Note: the PDK is modified. The flow below ran on ASAP7 with modified .lib files, in which the cells' delays, pin capacitances and power were randomly rescaled. The results are therefore not those of the original ASAP7. The other PDK files (.lef, .gds, wire RC) are unchanged.

**config.mk**
```make
export PLATFORM = asap7
export DESIGN_NAME = pipe_stage_buf
export DESIGN_NICKNAME = d
export VERILOG_FILES = /design/src/rtl/pipe_stage_buf.sv
export SDC_FILE = /design/constraint.sdc
export NUM_CORES = 1
export LEC_CHECK = 0
export BUFFER_PORTS_ARGS = -buffer_cell BUFx2_ASAP7_75t_R
export CELL_PAD_IN_SITES_DETAIL_PLACEMENT = 1
export CELL_PAD_IN_SITES_GLOBAL_PLACEMENT = 1
export CORE_MARGIN = 1.2
export CORE_UTILIZATION = 39
export CORNER = TC
export CTS_CLUSTER_DIAMETER = 8
export CTS_CLUSTER_SIZE = 25
export DETAILED_ROUTE_END_ITERATION = 16
export GPL_TIMING_DRIVEN = 1
export HOLD_SLACK_MARGIN = 5.0
export PLACE_DENSITY = 0.76
export SLEW_MARGIN = 20
export SYNTH_ARGS = -nofsm -noshare
export SYNTH_HDL_FRONTEND = slang
export SYNTH_SLANG_ARGS = --single-unit
export TC_NLDM_LIB_FILES = /design/modified/asap7sc7p5t_AO_RVT_TT_nldm_211120.lib /design/modified/asap7sc7p5t_INVBUF_RVT_TT_nldm_220122.lib /design/modified/asap7sc7p5t_OA_RVT_TT_nldm_211120.lib /design/modified/asap7sc7p5t_SIMPLE_RVT_TT_nldm_211120.lib /design/modified/asap7sc7p5t_SEQ_RVT_TT_nldm_220123.lib
export TNS_END_PERCENT = 20
```
**constraint.sdc**
```tcl
# times in ps, capacitances in fF
create_clock -name clk -period 320 [get_ports clk]
set_input_delay 16 -clock clk [delete_from_list [all_inputs] [get_ports clk]]
set_output_delay 16 -clock clk [all_outputs]
set_load 5 [all_outputs]
```
**src/rtl/pipe_stage_buf.sv**
```systemverilog
// Valid/ready pipeline stage register with optional skid entry,
// synchronous flush and a saturating count of flushed entries.
module pipe_stage_buf #(
  parameter int unsigned       DATA_W     = 32,
  parameter int unsigned       SKID       = 1,
  parameter logic [DATA_W-1:0] RESET_DATA = '0
) (
  input  logic              clk,
  input  logic              reset,
  input  logic              flush,
  input  logic              in_valid,
  output logic              in_ready,
  input  logic [DATA_W-1:0] in_data,
  input  logic [31:0]       in_pc,
  output logic              out_valid,
  input  logic              out_ready,
  output logic [DATA_W-1:0] out_data,
  output logic [31:0]       out_pc,
  output logic [1:0]        occupancy,
  output logic [15:0]       drop_count
);

  localparam logic [DATA_W+31:0] RST_EXT = {32'd0, RESET_DATA};
  localparam logic [31:0] RESET_PC = RST_EXT[31:0];

  logic              m_v_q, m_v_d;
  logic              s_v_q, s_v_d;
  logic [DATA_W-1:0] m_data_q, m_data_d;
  logic [DATA_W-1:0] s_data_q, s_data_d;
  logic [31:0]       m_pc_q, m_pc_d;
  logic [31:0]       s_pc_q, s_pc_d;
  logic [15:0]       drop_q, drop_d;

  logic        accept;
  logic        emit;
  logic [1:0]  drop_inc;
  logic [16:0] drop_sum;

  assign in_ready = (SKID != 0) ? !s_v_q : (!m_v_q | out_ready);

  always_comb begin
    accept   = in_valid & in_ready;
    emit     = m_v_q & out_ready;
    m_v_d    = m_v_q;
    s_v_d    = s_v_q;
    m_data_d = m_data_q;
    s_data_d = s_data_q;
    m_pc_d   = m_pc_q;
    s_pc_d   = s_pc_q;
    drop_d   = drop_q;
    drop_inc = {1'b0, m_v_q & ~out_ready} + {1'b0, s_v_q};
    drop_sum = {1'b0, drop_q} + {15'd0, drop_inc};

    if (flush) begin
      // an entry leaving this edge counts as delivered, not dropped
      m_v_d    = 1'b0;
      s_v_d    = 1'b0;
      m_data_d = RESET_DATA;
      s_data_d = RESET_DATA;
      m_pc_d   = RESET_PC;
      s_pc_d   = RESET_PC;
      drop_d   = drop_sum[16] ? 16'hFFFF : drop_sum[15:0];
    end else if (SKID == 0) begin
      if (accept) begin
        m_v_d    = 1'b1;
        m_data_d = in_data;
        m_pc_d   = in_pc;
      end else if (emit) begin
        m_v_d = 1'b0;
      end
    end else if (!m_v_q) begin
      if (accept) begin
        m_v_d    = 1'b1;
        m_data_d = in_data;
        m_pc_d   = in_pc;
      end
    end else if (emit) begin
      if (s_v_q) begin
        s_v_d    = 1'b0;
        m_data_d = s_data_q;
        m_pc_d   = s_pc_q;
      end else if (accept) begin
        m_data_d = in_data;
        m_pc_d   = in_pc;
      end else begin
        m_v_d = 1'b0;
      end
    end else if (accept) begin
      s_v_d    = 1'b1;
      s_data_d = in_data;
      s_pc_d   = in_pc;
    end
  end

  always_ff @(posedge clk) begin
    if (reset) begin
      m_v_q    <= 1'b0;
      s_v_q    <= 1'b0;
      m_data_q <= RESET_DATA;
      s_data_q <= RESET_DATA;
      m_pc_q   <= RESET_PC;
      s_pc_q   <= RESET_PC;
      drop_q   <= 16'd0;
    end else begin
      m_v_q    <= m_v_d;
      s_v_q    <= s_v_d;
      m_data_q <= m_data_d;
      s_data_q <= s_data_d;
      m_pc_q   <= m_pc_d;
      s_pc_q   <= s_pc_d;
      drop_q   <= drop_d;
    end
  end

  assign out_valid  = m_v_q;
  assign out_data   = m_data_q;
  assign out_pc     = m_pc_q;
  assign occupancy  = {1'b0, m_v_q} + {1'b0, s_v_q};
  assign drop_count = drop_q;

endmodule

```
**asap7_excerpts/config.mk**
```make
# Excerpt of asap7/config.mk
# The design's config.mk overrides what is set with ?=.
export DONT_USE_CELLS          = *x1p*_ASAP7* *xp*_ASAP7*
export DONT_USE_CELLS          += SDF* ICG*
export MIN_ROUTING_LAYER       ?= M2
export MIN_CLK_ROUTING_LAYER   ?= M4
export MAX_ROUTING_LAYER       ?= M7
```
**asap7_excerpts/tech.lef**
```lef
# Excerpt of asap7/lef/asap7_tech_1x_201209.lef
LAYER M1
  TYPE ROUTING ;
  DIRECTION VERTICAL ;
  PITCH 0.036 ;
  WIDTH 0.018 ;
END M1
LAYER M2
  TYPE ROUTING ;
  DIRECTION HORIZONTAL ;
  WIDTH 0.018 ;
  PITCH 0.045 0.036 ;
END M2
LAYER M3
  TYPE ROUTING ;
  DIRECTION VERTICAL ;
  PITCH 0.036 ;
  WIDTH 0.018 ;
END M3
LAYER M4
  TYPE ROUTING ;
  DIRECTION HORIZONTAL ;
  PITCH 0.048 ;
  WIDTH 0.024 ;
END M4
LAYER M5
  TYPE ROUTING ;
  DIRECTION VERTICAL ;
  PITCH 0.048 ;
  WIDTH 0.024 ;
END M5
LAYER M6
  TYPE ROUTING ;
  DIRECTION HORIZONTAL ;
  PITCH 0.064 ;
  WIDTH 0.032 ;
END M6
LAYER M7
  TYPE ROUTING ;
  DIRECTION VERTICAL ;
  PITCH 0.064 ;
  WIDTH 0.032 ;
  TYPE ROUTING ;
  DIRECTION VERTICAL ;
END M7
# Excerpt of asap7/lef/asap7sc7p5t_28_R_1x_220121a.lef
SITE asap7sc7p5t
  CLASS CORE ;
  SIZE 0.054 BY 0.270 ;
END asap7sc7p5t
```
**asap7_excerpts/setRC.tcl**
```tcl
# Excerpt of asap7/setRC.tcl
# kohm/um and fF/um, for estimates until the routed wires are extracted.
set_layer_rc -layer M2 -resistance 4.62311E-02 -capacitance 1.84542E-01
set_layer_rc -layer M3 -resistance 3.63251E-02 -capacitance 1.53955E-01
set_layer_rc -layer M4 -resistance 2.03083E-02 -capacitance 1.89434E-01
set_layer_rc -layer M5 -resistance 1.93005E-02 -capacitance 1.71593E-01
set_layer_rc -layer M6 -resistance 1.18619E-02 -capacitance 1.76146E-01
set_layer_rc -layer M7 -resistance 1.25311E-02 -capacitance 1.47030E-01
set_wire_rc -signal -resistance 3.23151E-02 -capacitance 1.73323E-01
set_wire_rc -clock -resistance 5.13971E-02 -capacitance 1.44549E-01
```
**asap7_excerpts/modified/cells.lib**
```liberty
/* modified .lib: these are not the original PDK's values */
/* An excerpt, not the whole library; the values are the modified ones that the flow read. Cells:
   for some kinds of gate, the type with the most total area after synthesis of run 1. It also
   covers part of the worst setup path after synthesis of run 1. Some of that path's arcs have their
   delay table, with only the index points near the path's slews and loads. Of an arc's conditions,
   only those that set its delay on the path are kept. The other tables are samples, cut to their
   first index points. All files have the units and conditions of the first. Other cells, attributes
   and tables are omitted. */
/* /design/modified/asap7sc7p5t_AO_RVT_TT_nldm_211120.lib (modified) */
library (asap7sc7p5t_AO_RVT_TT_nldm_211120) {
  delay_model : table_lookup;
  capacitive_load_unit (1,ff);
  leakage_power_unit : "1pW";
  time_unit : "1ps";
  voltage_unit : "1V";
  nom_voltage : 0.7;
  lu_table_template (delay_template_7x7_x1) {
    variable_1 : input_net_transition;
    variable_2 : total_output_net_capacitance;
  }
  power_lut_template (power_template_7x7_x1) {
    variable_1 : input_transition_time;
    variable_2 : total_output_net_capacitance;
  }
  cell (AO221x1_ASAP7_75t_R) {
    area : 0.1458;
    leakage_power () {
      value : 64.9992;
    }
    pin (Y) {
      direction : output;
      function : "(A1 * A2) + (B1 * B2) + (C)";
      max_capacitance : 46.08;
      internal_power () {
        related_pin : "C";
        when : "(!A1 * !A2 * !B1 * !B2)";
        rise_power (power_template_7x7_x1) {
          index_1 ("5, 10, 20");
          index_2 ("0.72, 1.44, 2.88");
          values ( \
            "0.0623854, 0.0648938, 0.0672487", \
            "0.0608865, 0.0632873, 0.0658079", \
            "0.057971, 0.0596755, 0.0616005" \
          );
        }
      }
    }
    pin (A1) {
      direction : input;
      capacitance : 0.481348;
    }
    pin (A2) {
      direction : input;
      capacitance : 0.446358;
    }
    pin (B1) {
      direction : input;
      capacitance : 0.528193;
    }
    pin (B2) {
      direction : input;
      capacitance : 0.494653;
    }
    pin (C) {
      direction : input;
      capacitance : 0.491291;
    }
  }
  cell (AOI21x1_ASAP7_75t_R) {
    area : 0.11664;
    pin (Y) {
      direction : output;
      function : "(!A1 * !B) + (!A2 * !B)";
      max_capacitance : 23.04;
      timing () {
        related_pin : "A1";
        timing_sense : negative_unate;
        timing_type : combinational;
        cell_rise (delay_template_7x7_x1) {
          index_1 ("10, 20");
          index_2 ("0.36, 0.72, 1.44");
          values ( \
            "6.7303, 7.81192, 9.92268", \
            "8.06013, 9.3622, 11.7078" \
          );
        }
      }
    }
    pin (A1) {
      direction : input;
      capacitance : 1.13477;
    }
    pin (A2) {
      direction : input;
      capacitance : 0.982555;
    }
    pin (B) {
      direction : input;
      capacitance : 1.15706;
    }
  }
}
/* /design/modified/asap7sc7p5t_INVBUF_RVT_TT_nldm_220122.lib (modified) */
library (asap7sc7p5t_INVBUF_RVT_TT_nldm_211120) {
  lu_table_template (delay_template_7x7_x1) {
    variable_1 : input_net_transition;
    variable_2 : total_output_net_capacitance;
  }
  cell (BUFx2_ASAP7_75t_R) {
    area : 0.0729;
    leakage_power () {
      value : 57.2989;
    }
    pin (Y) {
      direction : output;
      function : "A";
      max_capacitance : 92.16;
      timing () {
        related_pin : "A";
        timing_sense : positive_unate;
        timing_type : combinational;
        cell_fall (delay_template_7x7_x1) {
          index_1 ("10, 20");
          index_2 ("2.88, 5.76, 11.52");
          values ( \
            "21.1345, 25.9242, 34.7318", \
            "24.4054, 29.1341, 38.0345" \
          );
        }
      }
    }
    pin (A) {
      direction : input;
      capacitance : 0.657163;
    }
  }
  cell (INVx1_ASAP7_75t_R) {
    area : 0.04374;
    leakage_power () {
      value : 32.23;
    }
    pin (Y) {
      direction : output;
      function : "!A";
      max_capacitance : 46.08;
      timing () {
        related_pin : "A";
        timing_sense : negative_unate;
        timing_type : combinational;
        cell_rise (delay_template_7x7_x1) {
          index_1 ("5, 10, 20");
          index_2 ("0.72, 1.44, 2.88");
          values ( \
            "5.38758, 7.67618, 12.1489", \
            "6.7855, 9.0604, 13.5041", \
            "9.0427, 11.9095, 16.5084" \
          );
        }
      }
    }
    pin (A) {
      direction : input;
      capacitance : 0.77491;
    }
  }
}
/* /design/modified/asap7sc7p5t_OA_RVT_TT_nldm_211120.lib (modified) */
library (asap7sc7p5t_OA_RVT_TT_nldm_211120) {
  lu_table_template (delay_template_7x7_x1) {
    variable_1 : input_net_transition;
    variable_2 : total_output_net_capacitance;
  }
  power_lut_template (power_template_7x7_x1) {
    variable_1 : input_transition_time;
    variable_2 : total_output_net_capacitance;
  }
  cell (OA211x2_ASAP7_75t_R) {
    area : 0.11664;
    leakage_power () {
      value : 76.0541;
    }
    pin (Y) {
      direction : output;
      function : "(A1 * B * C) + (A2 * B * C)";
      max_capacitance : 92.16;
      timing () {
        related_pin : "A1";
        timing_sense : positive_unate;
        timing_type : combinational;
        cell_rise (delay_template_7x7_x1) {
          index_1 ("5, 10, 20");
          index_2 ("1.44, 2.88");
          values ( \
            "17.453, 20.2305", \
            "18.3877, 21.1688", \
            "20.4411, 23.2121" \
          );
        }
      }
      internal_power () {
        related_pin : "C";
        when : "(!A1 * A2 * B)";
        rise_power (power_template_7x7_x1) {
          index_1 ("5, 10, 20");
          index_2 ("1.44, 2.88, 5.76");
          values ( \
            "0.184276, 0.190328, 0.198062", \
            "0.182345, 0.188535, 0.1968", \
            "0.180971, 0.186685, 0.194453" \
          );
        }
      }
    }
    pin (A1) {
      direction : input;
      capacitance : 0.551544;
    }
    pin (A2) {
      direction : input;
      capacitance : 0.584106;
    }
    pin (B) {
      direction : input;
      capacitance : 0.445008;
    }
    pin (C) {
      direction : input;
      capacitance : 0.457033;
    }
  }
}
/* /design/modified/asap7sc7p5t_SIMPLE_RVT_TT_nldm_211120.lib (modified) */
library (asap7sc7p5t_SIMPLE_RVT_TT_nldm_211120) {
  lu_table_template (delay_template_7x7_x1) {
    variable_1 : input_net_transition;
    variable_2 : total_output_net_capacitance;
  }
  cell (AND2x2_ASAP7_75t_R) {
    area : 0.08748;
    leakage_power () {
      value : 61.4123;
    }
    pin (Y) {
      direction : output;
      function : "(A * B)";
      max_capacitance : 92.16;
      timing () {
        related_pin : "A";
        timing_sense : positive_unate;
        timing_type : combinational;
        cell_rise (delay_template_7x7_x1) {
          index_1 ("5, 10");
          index_2 ("1.44, 2.88");
          values ( \
            "16.8746, 19.9862", \
            "17.9264, 21.0287" \
          );
        }
      }
    }
    pin (A) {
      direction : input;
      capacitance : 0.623491;
    }
    pin (B) {
      direction : input;
      capacitance : 0.678955;
    }
  }
  cell (FAx1_ASAP7_75t_R) {
    area : 0.20412;
    leakage_power () {
      value : 148.532;
    }
    pin (CON) {
      direction : output;
      function : "(!A * !B) + (!A * !CI) + (!B * !CI)";
      max_capacitance : 46.08;
      timing () {
        related_pin : "CI";
        timing_sense : negative_unate;
        timing_type : combinational;
        when : "(!A * B)";
        cell_rise (delay_template_7x7_x1) {
          index_1 ("20, 40");
          index_2 ("1.44, 2.88, 5.76");
          values ( \
            "29.2726, 40.8017, 63.8249", \
            "35.9397, 47.4742, 70.3521" \
          );
        }
      }
    }
    pin (SN) {
      direction : output;
      function : "(A * B * !CI) + (A * !B * CI) + (!A * B * CI) + (!A * !B * !CI)";
      max_capacitance : 46.08;
    }
    pin (A) {
      direction : input;
      capacitance : 1.79042;
    }
    pin (B) {
      direction : input;
      capacitance : 1.95678;
    }
    pin (CI) {
      direction : input;
      capacitance : 1.46457;
    }
  }
  cell (NAND2x1_ASAP7_75t_R) {
    area : 0.08748;
    leakage_power () {
      value : 44.7054;
    }
    pin (Y) {
      direction : output;
      function : "(!A) + (!B)";
      max_capacitance : 46.08;
    }
    pin (A) {
      direction : input;
      capacitance : 1.0694;
    }
    pin (B) {
      direction : input;
      capacitance : 1.06956;
    }
  }
  cell (NAND2x2_ASAP7_75t_R) {
    area : 0.1458;
    pin (Y) {
      direction : output;
      function : "(!A) + (!B)";
      max_capacitance : 92.16;
      timing () {
        related_pin : "B";
        timing_sense : negative_unate;
        timing_type : combinational;
        cell_fall (delay_template_7x7_x1) {
          index_1 ("40, 80, 160");
          index_2 ("2.88, 5.76");
          values ( \
            "14.3357, 19.6039", \
            "18.1131, 25.3099", \
            "22.5847, 32.5125" \
          );
        }
      }
    }
    pin (A) {
      direction : input;
      capacitance : 2.07581;
    }
    pin (B) {
      direction : input;
      capacitance : 2.20268;
    }
  }
  cell (NOR2x1_ASAP7_75t_R) {
    area : 0.08748;
    leakage_power () {
      value : 65.6502;
    }
    pin (Y) {
      direction : output;
      function : "(!A * !B)";
      max_capacitance : 46.08;
      timing () {
        related_pin : "A";
        timing_sense : negative_unate;
        timing_type : combinational;
        cell_rise (delay_template_7x7_x1) {
          index_1 ("5, 10");
          index_2 ("0.72, 1.44, 2.88");
          values ( \
            "7.88173, 10.2644, 14.9582", \
            "9.15863, 11.5601, 16.2783" \
          );
        }
      }
    }
    pin (A) {
      direction : input;
      capacitance : 1.14155;
    }
    pin (B) {
      direction : input;
      capacitance : 1.15959;
    }
  }
  cell (OR2x2_ASAP7_75t_R) {
    area : 0.08748;
    pin (Y) {
      direction : output;
      function : "(A) + (B)";
      max_capacitance : 92.16;
      timing () {
        related_pin : "A";
        timing_sense : positive_unate;
        timing_type : combinational;
        cell_fall (delay_template_7x7_x1) {
          index_1 ("10, 20, 40");
          index_2 ("2.88, 5.76");
          values ( \
            "23.3147, 28.0375", \
            "25.4768, 30.1966", \
            "29.3583, 34.1298" \
          );
        }
      }
    }
    pin (A) {
      direction : input;
      capacitance : 0.511784;
    }
    pin (B) {
      direction : input;
      capacitance : 0.525972;
    }
  }
  cell (OR3x1_ASAP7_75t_R) {
    area : 0.08748;
    leakage_power () {
      value : 47.4175;
    }
    pin (Y) {
      direction : output;
      function : "(A) + (B) + (C)";
      max_capacitance : 46.08;
    }
    pin (A) {
      direction : input;
      capacitance : 0.597424;
    }
    pin (B) {
      direction : input;
      capacitance : 0.558593;
    }
    pin (C) {
      direction : input;
      capacitance : 0.558881;
    }
  }
  cell (XNOR2x2_ASAP7_75t_R) {
    area : 0.16038;
    leakage_power () {
      value : 172.672;
    }
    pin (Y) {
      direction : output;
      function : "(A * B) + (!A * !B)";
      max_capacitance : 92.16;
      timing () {
        related_pin : "A";
        timing_sense : positive_unate;
        timing_type : combinational;
        when : "B";
        cell_rise (delay_template_7x7_x1) {
          index_1 ("5, 10");
          index_2 ("1.44, 2.88");
          values ( \
            "18.0987, 21.1532", \
            "19.053, 22.107" \
          );
        }
      }
    }
    pin (A) {
      direction : input;
      capacitance : 0.933749;
    }
    pin (B) {
      direction : input;
      capacitance : 0.902734;
    }
  }
}
/* /design/modified/asap7sc7p5t_SEQ_RVT_TT_nldm_220123.lib (modified) */
library (asap7sc7p5t_SEQ_RVT_TT_nldm_220123) {
  lu_table_template (delay_template_7x7) {
    variable_1 : input_net_transition;
    variable_2 : total_output_net_capacitance;
  }
  power_lut_template (passive_power_template_7x1) {
    variable_1 : input_transition_time;
  }
  cell (DFFHQNx1_ASAP7_75t_R) {
    area : 0.2916;
    leakage_power () {
      value : 121.761;
    }
    pin (QN) {
      direction : output;
      function : "IQN";
      max_capacitance : 46.08;
      timing () {
        related_pin : "CLK";
        timing_sense : non_unate;
        timing_type : rising_edge;
        cell_fall (delay_template_7x7) {
          index_1 ("5, 10, 20");
          index_2 ("1.44, 2.88, 5.76");
          values ( \
            "34.9341, 40.672, 49.2461", \
            "36.1329, 41.8713, 50.4458", \
            "38.3912, 44.1285, 52.705" \
          );
        }
      }
    }
    pin (CLK) {
      direction : input;
      capacitance : 0.50322;
      internal_power () {
        when : "(!D * !QN)";
        fall_power (passive_power_template_7x1) {
          index_1 ("5, 10");
          values ( \
            "0.350041, 0.347947" \
          );
        }
      }
    }
    pin (D) {
      direction : input;
      capacitance : 0.592351;
    }
    ff (IQN,IQNN) {
      clocked_on : "CLK";
      next_state : "!D";
    }
  }
}
```
The following results are with the modified .lib, not the original.
# Word level (Yosys, flattened, before mapping)

Index checks and enable logic that the tools add are counted.

Add/subtract/negate cells: 3
Eq/ne operators: 1
Mux-type cells: 15
Bitwise operators: 5
Reduce and logical (&&, ||, !) cells: 5

Operators with widths:

| kind               | count |
|---|---|
| $mux 32            | 8 |
| $add 16x2->17      | 1 |
| $mux 16            | 1 |
| $mux 1             | 6 |
| $add 1x1->2        | 2 |
| $and 1x1->1        | 3 |
| $reduce_and 3->1   | 1 |
| $ne 2x1->1 const B | 1 |
| $not 1->1          | 2 |
| $reduce_and 2->1   | 1 |
| $reduce_bool 2->1  | 1 |
| $reduce_or 2->1    | 1 |
| $logic_not 1->1    | 1 |

Flip-flop bits (word level): 146
Input port bits: 69
Output and inout port bits: 84
Logic and storage cells: 36

# Depth between registers and ports, before layout

Gate-level depths: netlist of run 1.

Word-level depth: 6
Mapped depth: 11
Depth with buffers taken out: 7

# Least setup slack after synthesis of run 1

OpenSTA, ideal clock, no wires.

Kind: register to register
Start point: register m_v_q, in the netlist out_valid
End point: register drop_q[10], in the netlist drop_count[10]
Library setup time: 14.3 ps
Arrival: 313.9 ps
Data required time: 305.7 ps
Path slack: -8.2 ps
Stages on the path, launching flop included: 12
Path buffers: 4
Period minus slack after synthesis: 328.2 ps
Cell sequence: DFFHQNx1 > OR2x2 > BUFx2 > FAx1 > NAND2x2 > OR5x1 > BUFx6f > OR2x2 > OR3x1 > BUFx6f > BUFx12f > AOI21x1

Longest elaborated chain between the ends: 4

Ends and longest elaborated chain:

| what                   | line | text |
|---|---|---|
| from (decl)            | 26   | `logic m_v_q, m_v_d;` |
| from (signal assigned) | 105  | `m_v_q <= m_v_d;` |
| $and 1x1->1            | 51   | `drop_inc = {1'b0, m_v_q & ~out_ready} + {1'b0, s_v_q};` |
| $add 1x1->2            | 51   |  |
| $add 16x2->17          | 52   | `drop_sum = {1'b0, drop_q} + {15'd0, drop_inc};` |
| $mux 16                | 62   | `drop_d = drop_sum[16] ? 16'hFFFF : drop_sum[15:0];` |
| to (signal assigned)   | 111  | `drop_q <= drop_d;` |
| to (decl)              | 32   | `logic [15:0] drop_q, drop_d;` |

No other way between the ends.
A chain may end at the register's enable or synchronous reset.

# Worst setup path after layout of run 1

Start point: register m_v_q, in the netlist out_valid
End point: register s_pc_q[9]

Longest elaborated chain between the ends: 3

Ends and longest elaborated chain:

| what                           | line | text |
|---|---|---|
| $and 1x1->1                    | 43   | `emit = m_v_q & out_ready;` |
| $not 1->1 (no line)            | --   |  |
| $reduce_and 3->1 (no line) (*) | --   |  |
| to (signal assigned)           | 110  | `s_pc_q <= s_pc_d;` |
| to (decl)                      | 31   | `logic [31:0] s_pc_q, s_pc_d;` |

Mark *: on every way between the ends. The rest lies on a longest branch, timed or not.

# Cells and area after synthesis of run 1, for the excerpt's cell types

Instances and area:

| library cell     | count | total area (µm²) |
|---|---|---|
| DFFHQNx1         | 146   | 42.574 |
| OA211x2          | 93    | 10.848 |
| AO221x1          | 64    | 9.331 |
| INVx1            | 186   | 8.136 |
| NAND2x1          | 68    | 5.949 |
| BUFx2            | 61    | 4.447 |
| AOI21x1          | 16    | 1.866 |
| XNOR2x2          | 11    | 1.764 |
| OR3x1            | 7     | 0.612 |
| NOR2x1           | 3     | 0.262 |
| OR2x2            | 3     | 0.262 |
| FAx1             | 1     | 0.204 |
| NAND2x2          | 1     | 0.146 |
| AND2x2           | 1     | 0.087 |
| other types (11) | 58    | 6.867 |
| all cells        | 719   | 93.356 |

# Worst setup path after synthesis of run 1, arc by arc

OpenSTA, ideal clock, no wires.

Kind: register to register
Clock arrival at the launching flip-flop: 0.0 ps

Arcs:

| library cell | pins      | transitions  | input transition (ps) | fanout | load capacitance (fF) | arc delay (ps) | output arrival (ps) |
|---|---|---|---|---|---|---|---|
| DFFHQNx1     | CLK to QN | rise to fall | 0.0                   | 5      | 3.92                  | 42.6           | 42.6 |
| OR2x2        | A to Y    | fall to fall | 28.7                  | 5      | 3.17                  | 27.6           | 70.2 |
| BUFx2        | A to Y    | fall to fall | 14.3                  | 10     | 6.51                  | 28.5           | 98.7 |
| FAx1         | CI to CON | fall to rise | 23.8                  | 1      | 2.20                  | 36.6           | 135.3 |
| NAND2x2      | B to Y    | rise to fall | 64.9                  | 4      | 2.95                  | 16.8           | 152.1 |
| OR5x1        | E to Y    | fall to fall | 20.3                  | 1      | 1.48                  | 44.2           | 196.3 |
| BUFx6f       | A to Y    | fall to fall | 18.2                  | 10     | 6.30                  | 21.1           | 217.4 |
| OR2x2        | B to Y    | fall to fall | 10.9                  | 3      | 2.18                  | 21.7           | 239.1 |
| OR3x1        | C to Y    | fall to fall | 11.4                  | 1      | 1.48                  | 27.5           | 266.6 |
| BUFx6f       | A to Y    | fall to fall | 14.4                  | 5      | 7.42                  | 20.5           | 287.1 |
| BUFx12f      | A to Y    | fall to fall | 12.0                  | 10     | 11.35                 | 19.2           | 306.3 |
| AOI21x1      | A1 to Y   | fall to rise | 11.0                  | 1      | 0.59                  | 7.6            | 313.9 |

Arrival: 313.9 ps
Data required time: 305.7 ps
Path slack: -8.2 ps

The following results are with the modified .lib, not the original.
==> flow_metrics.tcl, run 1 <==
set metrics [dict create \
    status "complete, no violations" \
    ys_async_sr_fraction_pct 0 \
    pin_count 153 \
    critical_path_arrival_ps 373 \
    cts_setup_buffers 0 \
    cts_tree "built" \
    ys_seq_area_share_pct 45.60 \
    core_um2 232.7 \
    cts_buffer_depth 2 \
    fmax_mhz 3302 \
    start_util_pct 40.12 \
    hold_start "in_valid" \
    clk_latency_ps 83 \
    powerDensity_nw_per_um2 7394 \
    wl_per_cell_um 2.092 \
    endpoint_kind "register" \
    cp_data_required_time_ps 390 \
    synth_nets 789 \
    worstMarginPinSlew_ps 179.1 \
    placed_area_um2 104.3 \
    drt-m2-wl_um 976 \
    dpl.hpwl_um 1357 \
    die_h_um 17.87 \
    startpoint_type "register" \
    synth_most_common_cell "INVx1" \
    relSlewSlack_pct 44.02 \
    maxCapViolCount 0 \
    clockRootBuffer "BUFx4" \
    clk_pin_slew_worst_paths_ps 15 \
    setup_viol 0 \
    drive_above_1_share_pct 51.01 \
    wl_m3_um 1265 \
    initialDrtViolationCount 250 \
    grt_pass1_vias 7939 \
    vias 8136 \
    numClockSinks 146 \
    final_nets 1151 \
    startpoint "out_valid$_SDFF_PP0_" \
    synth-main-ff-cell "DFFHQNx1" \
    postSynthCellCount 719 \
    path_class "register to register" \
    drc 0 \
    synth.yosys.warnings 1 \
    vias_per_cell 6.746 \
    power.leakage_nw 58.89 \
    drv_slew 0 \
    cts_buffers 17 \
    peakVddDrop_mv 3.014 \
    rows 56 \
    area_delta_synth_final_pct 35.98 \
    die_x_um 17.87 \
    wl_m4_um 182 \
    period_needed_ps 302.8 \
    rsz0062_at_grt "false" \
    numPortBuffers 152 \
    grt_first_pass_wirelength_um 3857 \
    gp_congestion 0.5210 \
    antennaDiodeCount 0 \
    tns_ps 0 \
    final_area_um2 126.9 \
    finalCritPeriodShare_pct 94.64 \
    grt_max_degree 93 \
    synth-seq-cells 146 \
    htree_levels 4 \
    hold_viol_final 0 \
    wl_um 2523 \
    gr-total-overflow 0 \
    fin_skew_ps 5.727 \
    synth.area.top_cells "DFFHQNx1, OA211x2, AO221x1, INVx1, NAND2x1" \
    synth_top_cell_area_share_pct 45.60 \
    synthTopCellsByCount "INVx1, DFFHQNx1, OA211x2" \
    dr.pass1.iters 4 \
    grt_usage_pct 9.121 \
    netlist_area_um2 93.36 \
    ant_nets 0 \
    crit_fanout 50 \
    hold_path.class "input port to register" \
    avgSynthCellArea_um2 0.1298 \
    die_area_um2 319.4 \
    timing.rr.start "out_valid$_SDFF_PP0_" \
    ys_types 25 \
    yosys.area.top_type "DFFHQNx1" \
]
cells by family after synthesis:
logic type | after synthesis | share of synthesized area, %
xor gates and xnor gates | 12 | 2.062
DFF | 146 | 45.60
AOI/OAI and AO/OA | 217 | 29.02
buffers and inverters | 250 | 14.07
adders and majority gates | 1 | 0.2186
and+or+nand+nor | 93 | 9.027
worst max-delay path: stages, from the launching register on:
cell and delay, ps:
DFFHQNx1 48, OR2x2 27, BUFx4 45, OR3x1 44, BUFx6f 33, NAND2x1 23
OA211x2 20, BUFx2 16
final cells by class:
class / instances / area [µm²]
Fill cell: 1680 / 105.7
Timing Repair Buffer: 407 / 30.38
Clock buffer: 19 / 3.616
Multi-Input combinational cell: 323 / 37.82
Tap cell: 112 / 3.266
Sequential cell: 146 / 42.57
Clock inverter: 13 / 1.152
Inverter: 186 / 8.136
what timing repair did:
item                                    in CTS  in global routing
gates resized for setup                      0                  4
endpoints found under the setup margin       0                 28
hold buffers                               196                 47
endpoints found under the hold margin      146                 63
power by group:
part	total [W]	internal (W)	leakage, nW	switching, W
registers	0.000349	0.000341	17.1	0.00000767
logic	0.000148	0.0000582	38.7	0.0000898
clock network	0.000442	0.000184	3.10	0.000258
worst paths after layout:
check | cells after the start | endpoint | slack [ps]
worst max register to register | 7 | s_pc_q[9]$_SDFFE_PP0P_ | 17
worst max-delay path | 7 | s_pc_q[9]$_SDFFE_PP0P_ | 17
worst min register to register | 1 | drop_count[15]$_SDFFE_PP0P_ | 44
worst min-delay path | 5 | s_v_q$_SDFFE_PP0P_ | 7
state kept, by name, indices dropped and copies added (netlist names):
register / cells
out_pc: 32
s_pc_q: 32
s_data_q: 32
drop_count: 16
s_v_q: 1
out_valid: 1
out_data: 32
routing by layer:
| metal | share of wire [%] | global-route usage (%) | vias up |
|---|---|---|---|
| M5 | 3.9 | 2.964 | 0 |
| M3 | 50 | 19.49 | 421 |
| M1 | - | - | 3179 |
| M4 | 7.2 | 2.378 | 103 |
| M7 | 0 | 0 | - |
| M2 | 39 | 19.39 | 4433 |
| M6 | 0 | 0 | 0 |
stage by stage:
step	std cells	hold WS [ps]	utilization (%)	power (W)	worst slack [ps]
finish	1206	7.156	54.56	0.0009387	17.16
global route	1206	4.808	54.56	0.0009678	12.55
CTS	1159	-36.36	53.00	0.0009326	35.82
detailed placement	931	44.01	44.81	0.0004727	41.63
global placement	931	43.92	44.81	0.0004721	43.40
floorplan	719	26.93	-	0.0004386	1.029
placed cells by master (no fill, tap or decap), drive strengths merged, types with 3 or more instances in the layout:
cell type	n
INV	199
AO221	64
OR2	4
NOR2	3
AO32	37
AOI21	16
NAND2	69
XNOR2	11
OR3	7
OR4	7
OA211	93
BUF	426
DFFHQN	146
OAI21	3
Note: power is estimated with default switching activity, not from simulation.
==> run 2, diff against run 1 <==
REMOVE_ABC_BUFFERS = 1   (was unset)
The following results are with the modified .lib, not the original.
==> run 2 against run 1 <==
Global-route usage decreased by 0.22 points. Design area grew 0.12%. Maximum frequency shrank 0.38%. Clock skew decreased by 0.14 ps. Register-to-register slack hardly changed. Largest power group unchanged. Highest routed layer unchanged.
==> flow_metrics.tcl, run 2 (synthesis results as in run 1) <==
set metrics [dict create \
    hold_viol_final 0 \
    wl_per_cell_um 2.116 \
    critical_path_arrival_ps 374 \
    grt_max_degree 67 \
    wl_m4_um 248 \
    final_cell_mix "BUFx2, INVx1, DFFHQNx1" \
    pin_count 153 \
    clockRootBuffer "BUFx4" \
    vias 8211 \
    power_switching_w 0.0003534 \
    gp_congestion 0.5229 \
    cts_tree "built" \
    hold_slack_ps 6.989 \
    core_um2 232.7 \
    switching_share_pct 37.95 \
    maxCapViolCount 0 \
    placed_area_um2 104.2 \
    wl_m3_um 1302 \
    rsz0062_at_grt "false" \
    gr-total-overflow 0 \
    die_area_um2 319.4 \
    drt-m2-wl_um 945 \
    drv_slew 0 \
    highest_layer "M5" \
    dpl.hpwl_um 1371 \
    dp_cells 933 \
    instances_no_fill 1212 \
    grt_first_pass_wirelength_um 3795 \
    power.leakage_nw 58.54 \
    grt_usage_pct 8.898 \
    cts_buffers 17 \
    clkPwrFrac_pct 46.5 \
    relSlewSlack_pct 55.10 \
    p_comb_share_pct 16.0 \
    cts_buffer_depth 2 \
    drive_above_1_share_pct 51.00 \
    design_power_total_w 0.0009314 \
    cts-resized-gates 0 \
    start_util_pct 40.12 \
    numClockSinks 146 \
    endpoint_kind "register" \
    worstMarginPinSlew_ps 143.7 \
    rows 56 \
    drc 0 \
    grt_pass1_vias 7687 \
    status "complete, no violations" \
    internal-power_w 0.0005779 \
    final_nets 1157 \
    fillers 1719 \
    crit_fanout 66 \
    vias_per_cell 6.775 \
    ant_nets 0 \
    fmax_mhz 3290 \
    clk_pin_slew_worst_paths_ps 15 \
    cts_setup_buffers 0 \
    finalCritPeriodShare_pct 95.00 \
    powerDensity_nw_per_um2 7328 \
    cp_data_required_time_ps 390 \
    peakVddDrop_mv 3.055 \
    htree_levels 4 \
    hold_path.class "input port to register" \
    area_delta_synth_final_pct 36.14 \
    seqPwrFrac_pct 37.4 \
    period_needed_ps 304.0 \
    wl_um 2564 \
    fin_skew_ps 5.583 \
    setup_viol 0 \
    clk_latency_ps 82 \
    final_area_um2 127.1 \
    numPortBuffers 152 \
    path_class "register to register" \
    antennaDiodeCount 0 \
    dr.pass1.iters 6 \
    postCtsHoldBufs 196 \
    die_h_um 17.87 \
    startpoint_type "register" \
    initialDrtViolationCount 338 \
    final_common_cell "BUFx2" \
    die_x_um 17.87 \
]
## run 2: worst paths after layout
path	startpoint	end	slack (ps)	cells after the start
worst max register to register	out_valid$_SDFF_PP0_	s_data_q[3]$_SDFFE_PP0P_	16	7
worst min-delay path	flush	out_valid$_SDFF_PP0_	7	4
worst max-delay path	out_valid$_SDFF_PP0_	s_data_q[3]$_SDFFE_PP0P_	16	7
worst min register to register	drop_count[15]$_SDFFE_PP0P_	drop_count[15]$_SDFFE_PP0P_	45	1
## run 2: worst max-delay path, cell delays in order, from the launching register on
cell	delay (ps)
DFFHQNx1	47
OR2x2	27
BUFx3	40
OR3x1	42
BUFx10	32
NAND2x1	24
OA211x2	20
BUFx2	16
## run 2: layout make-up
cell class | instances | area, µm² | share of cell area [%]
tap | 112 | 3.266 | 2.570
clock buffer | 19 | 3.514 | 2.765
timing repair buffer | 413 | 30.60 | 24.08
sequential | 146 | 42.57 | 33.50
multi-input combinational | 323 | 37.65 | 29.62
clock inverter | 13 | 1.356 | 1.067
inverter | 186 | 8.136 | 6.401
## run 2: power by group through the flow
stage	clock network [W]	registers [W]	logic [W]
5_1_grt	0.000456	0.000349	0.000157
4_1_cts	0.000439	0.000349	0.000139
2_1_floorplan	0	0.000358	0.0000740
6_report	0.000433	0.000349	0.000149
3_3_place_gp	0	0.000359	0.000113
3_5_place_dp	0	0.000359	0.000114
## run 2: stage by stage
step	setup WS, ps	utilization, %	setup TNS, ps
final	16.01	54.62	0
after global routing	10.64	54.62	0
after CTS	39.33	53.02	0
after detailed placement	39.58	44.79	0
after global placement	43.14	44.79	0
after floorplan	-267.8	-	-17678
## run 2: routing by layer
layer,vias up,global-route usage [%]
M1,3191,-
M2,4409,19.92
M3,524,18.27
M4,87,2.876
M5,0,2.185
M6,0,0
M7,-,0
==> run 3, diff against run 2 <==
CORE_MARGIN = unset   (was 1.2)
CORE_UTILIZATION = 40   (was 39)
CTS_BUF_LIST = BUFx4_ASAP7_75t_R   (was unset)
PLACE_DENSITY = 0.77   (was 0.76)
The following results are with the modified .lib, not the original.
==> run 3 against run 2 <==
First-iteration DRC count decreased by 16%. Clock power decreased by 28%. Design area decreased by 3.9%. Critical path depth unchanged. Sequential share of layout area increased by 1.4 points. Non-clock buffer count decreased by 40. Sequential power decreased by 1%. Combinational power decreased by 5%. Register-to-register slack improved by 8 ps. Worst setup slack improved by 7.7 ps. Critical path type unchanged. Largest power group is now registers.
==> flow_metrics.tcl, run 3 (synthesis results as in run 1) <==
set metrics [dict create \
    seq_area_um2 42.57 \
    crit_fanout 62 \
    dr.pass1.iters 4 \
    postCtsHoldBufs 196 \
    vias 8068 \
    numClockSinks 146 \
    grt_max_degree 93 \
    rows 56 \
    cts_setup_buffers 0 \
    ant_nets 0 \
    gp_congestion 0.5209 \
    initialDrtViolationCount 284 \
    cts-resized-gates 0 \
    endpoint_kind "register" \
    final_area_um2 122.2 \
    period_needed_ps 296.3 \
    wl_per_cell_um 2.084 \
    drv_slew 0 \
    internal-power_w 0.0004777 \
    final_common_cell "BUFx2" \
    die_area_um2 298.5 \
    p_comb_share_pct 17.8 \
    grt_pass1_vias 7868 \
    setup_viol 0 \
    cp_data_required_time_ps 381 \
    die_x_um 17.28 \
    crit_family "buffers and inverters" \
    hold_viol_final 0 \
    instances_no_fill 1172 \
    vias_per_cell 6.884 \
    finalCritPeriodShare_pct 92.59 \
    dp_cells 933 \
    seqPwrFrac_pct 43.3 \
    wl_um 2443 \
    htree_levels 4 \
    worst-path-buf-inv 3 \
    grt_usage_pct 9.775 \
    gr-total-overflow 0 \
    hold_path.class "input port to register" \
    numPortBuffers 152 \
    status "complete, no violations" \
    relSlewSlack_pct 51.63 \
    startpoint_type "register" \
    antennaDiodeCount 0 \
    cpMaxStageDelayCell "BUFx3" \
    rsz0062_at_grt "false" \
    worstMarginPinSlew_ps 154.8 \
    area_delta_synth_final_pct 30.84 \
    core_um2 230.2 \
    critical_path_arrival_ps 357 \
    path_class "register to register" \
    cts_buffer_depth 2 \
    power.leakage_nw 55.91 \
    multi_input_area_um2 37.65 \
    maxCapViolCount 0 \
    clk_latency_ps 72 \
    fmax_mhz 3375 \
    drc 0 \
    pin_count 153 \
    clockRootBuffer "BUFx4" \
    cts_buffers 17 \
    crit_chain "OR2x2 > BUFx3 > OR3x1 > BUFx6f > NAND2x1 > OA211x2 > BUFx2" \
    dpl.hpwl_um 1345 \
    slowest_delay_ps 43 \
    powerDensity_nw_per_um2 6527 \
    clkPwrFrac_pct 38.9 \
    final_nets 1117 \
    drive_above_1_share_pct 48.96 \
    start_util_pct 40.55 \
    placed_area_um2 104.2 \
    clk_pin_slew_worst_paths_ps 27 \
    grt_first_pass_wirelength_um 3849 \
    switching_share_pct 40.08 \
    final_cell_mix "BUFx2, INVx1, DFFHQNx1" \
    peakVddDrop_mv 2.761 \
    die_h_um 17.28 \
    fin_skew_ps 5.164 \
    power_switching_w 0.0003195 \
    cts_tree "built" \
    fillers 1668 \
]
## run 3: power groups by stage
| stage | Sequential [W] | Combinational, W | Clock, W |
|---|---|---|---|
| after global routing | 0.000346 | 0.000149 | 0.000328 |
| after detailed placement | 0.000359 | 0.000114 | 0 |
| after CTS | 0.000345 | 0.000139 | 0.000312 |
| after floorplan | 0.000358 | 0.0000740 | 0 |
| after global placement | 0.000359 | 0.000114 | 0 |
| final | 0.000345 | 0.000142 | 0.000310 |
## run 3: cell type report
cell class	instances	area share (%)
well taps	112	2.674
repair buffers	373	22.67
clock buffers	18	1.504
clock inverters	14	0.8236
inverters	186	6.660
multi-input cells	323	30.82
flip-flops and latches	146	34.85
## run 3: worst paths after layout
path	slack (ps)	cells past startpoint	start	to
hold reg to reg	44	1	drop_count[15]$_SDFFE_PP0P_	drop_count[15]$_SDFFE_PP0P_
setup / recovery	24	7	out_valid$_SDFF_PP0_	s_pc_q[30]$_SDFFE_PP0P_
hold / removal	13	5	in_pc[20]	s_pc_q[20]$_SDFFE_PP0P_
setup reg to reg	24	7	out_valid$_SDFF_PP0_	s_pc_q[30]$_SDFFE_PP0P_
## run 3: per-stage QoR
step	TNS [ps]	total power [W]	hold slack, ps	setup WS, ps	utilization [%]
floorplan	-17678	0.0004319	12.31	-267.8	-
global placement	0	0.0004723	44.21	36.09	45.26
detailed placement	0	0.0004730	44.37	31.54	45.26
CTS	0	0.0007958	-23.83	30.70	52.70
global route	0	0.0008227	9.170	21.07	53.05
finish	0	0.0007972	13.18	23.71	53.05
## run 3: per-layer routing
| layer | track usage, % | routed length, µm |
|---|---|---|
| M2 | 21.57 | 901 |
| M3 | 20.80 | 1234 |
| M4 | 3.151 | 252 |
| M5 | 1.900 | 55 |
| M6 | 0 | 0 |
| M7 | 0 | 0 |
## run 3: worst reg2reg max path, stage delays in order, from the launching register on
cell and delay, ps:
DFFHQNx1 39, OR2x2 24, BUFx3 44, OR3x1 44, BUFx6f 32, NAND2x1 67, OA211x2 21, BUFx2 16
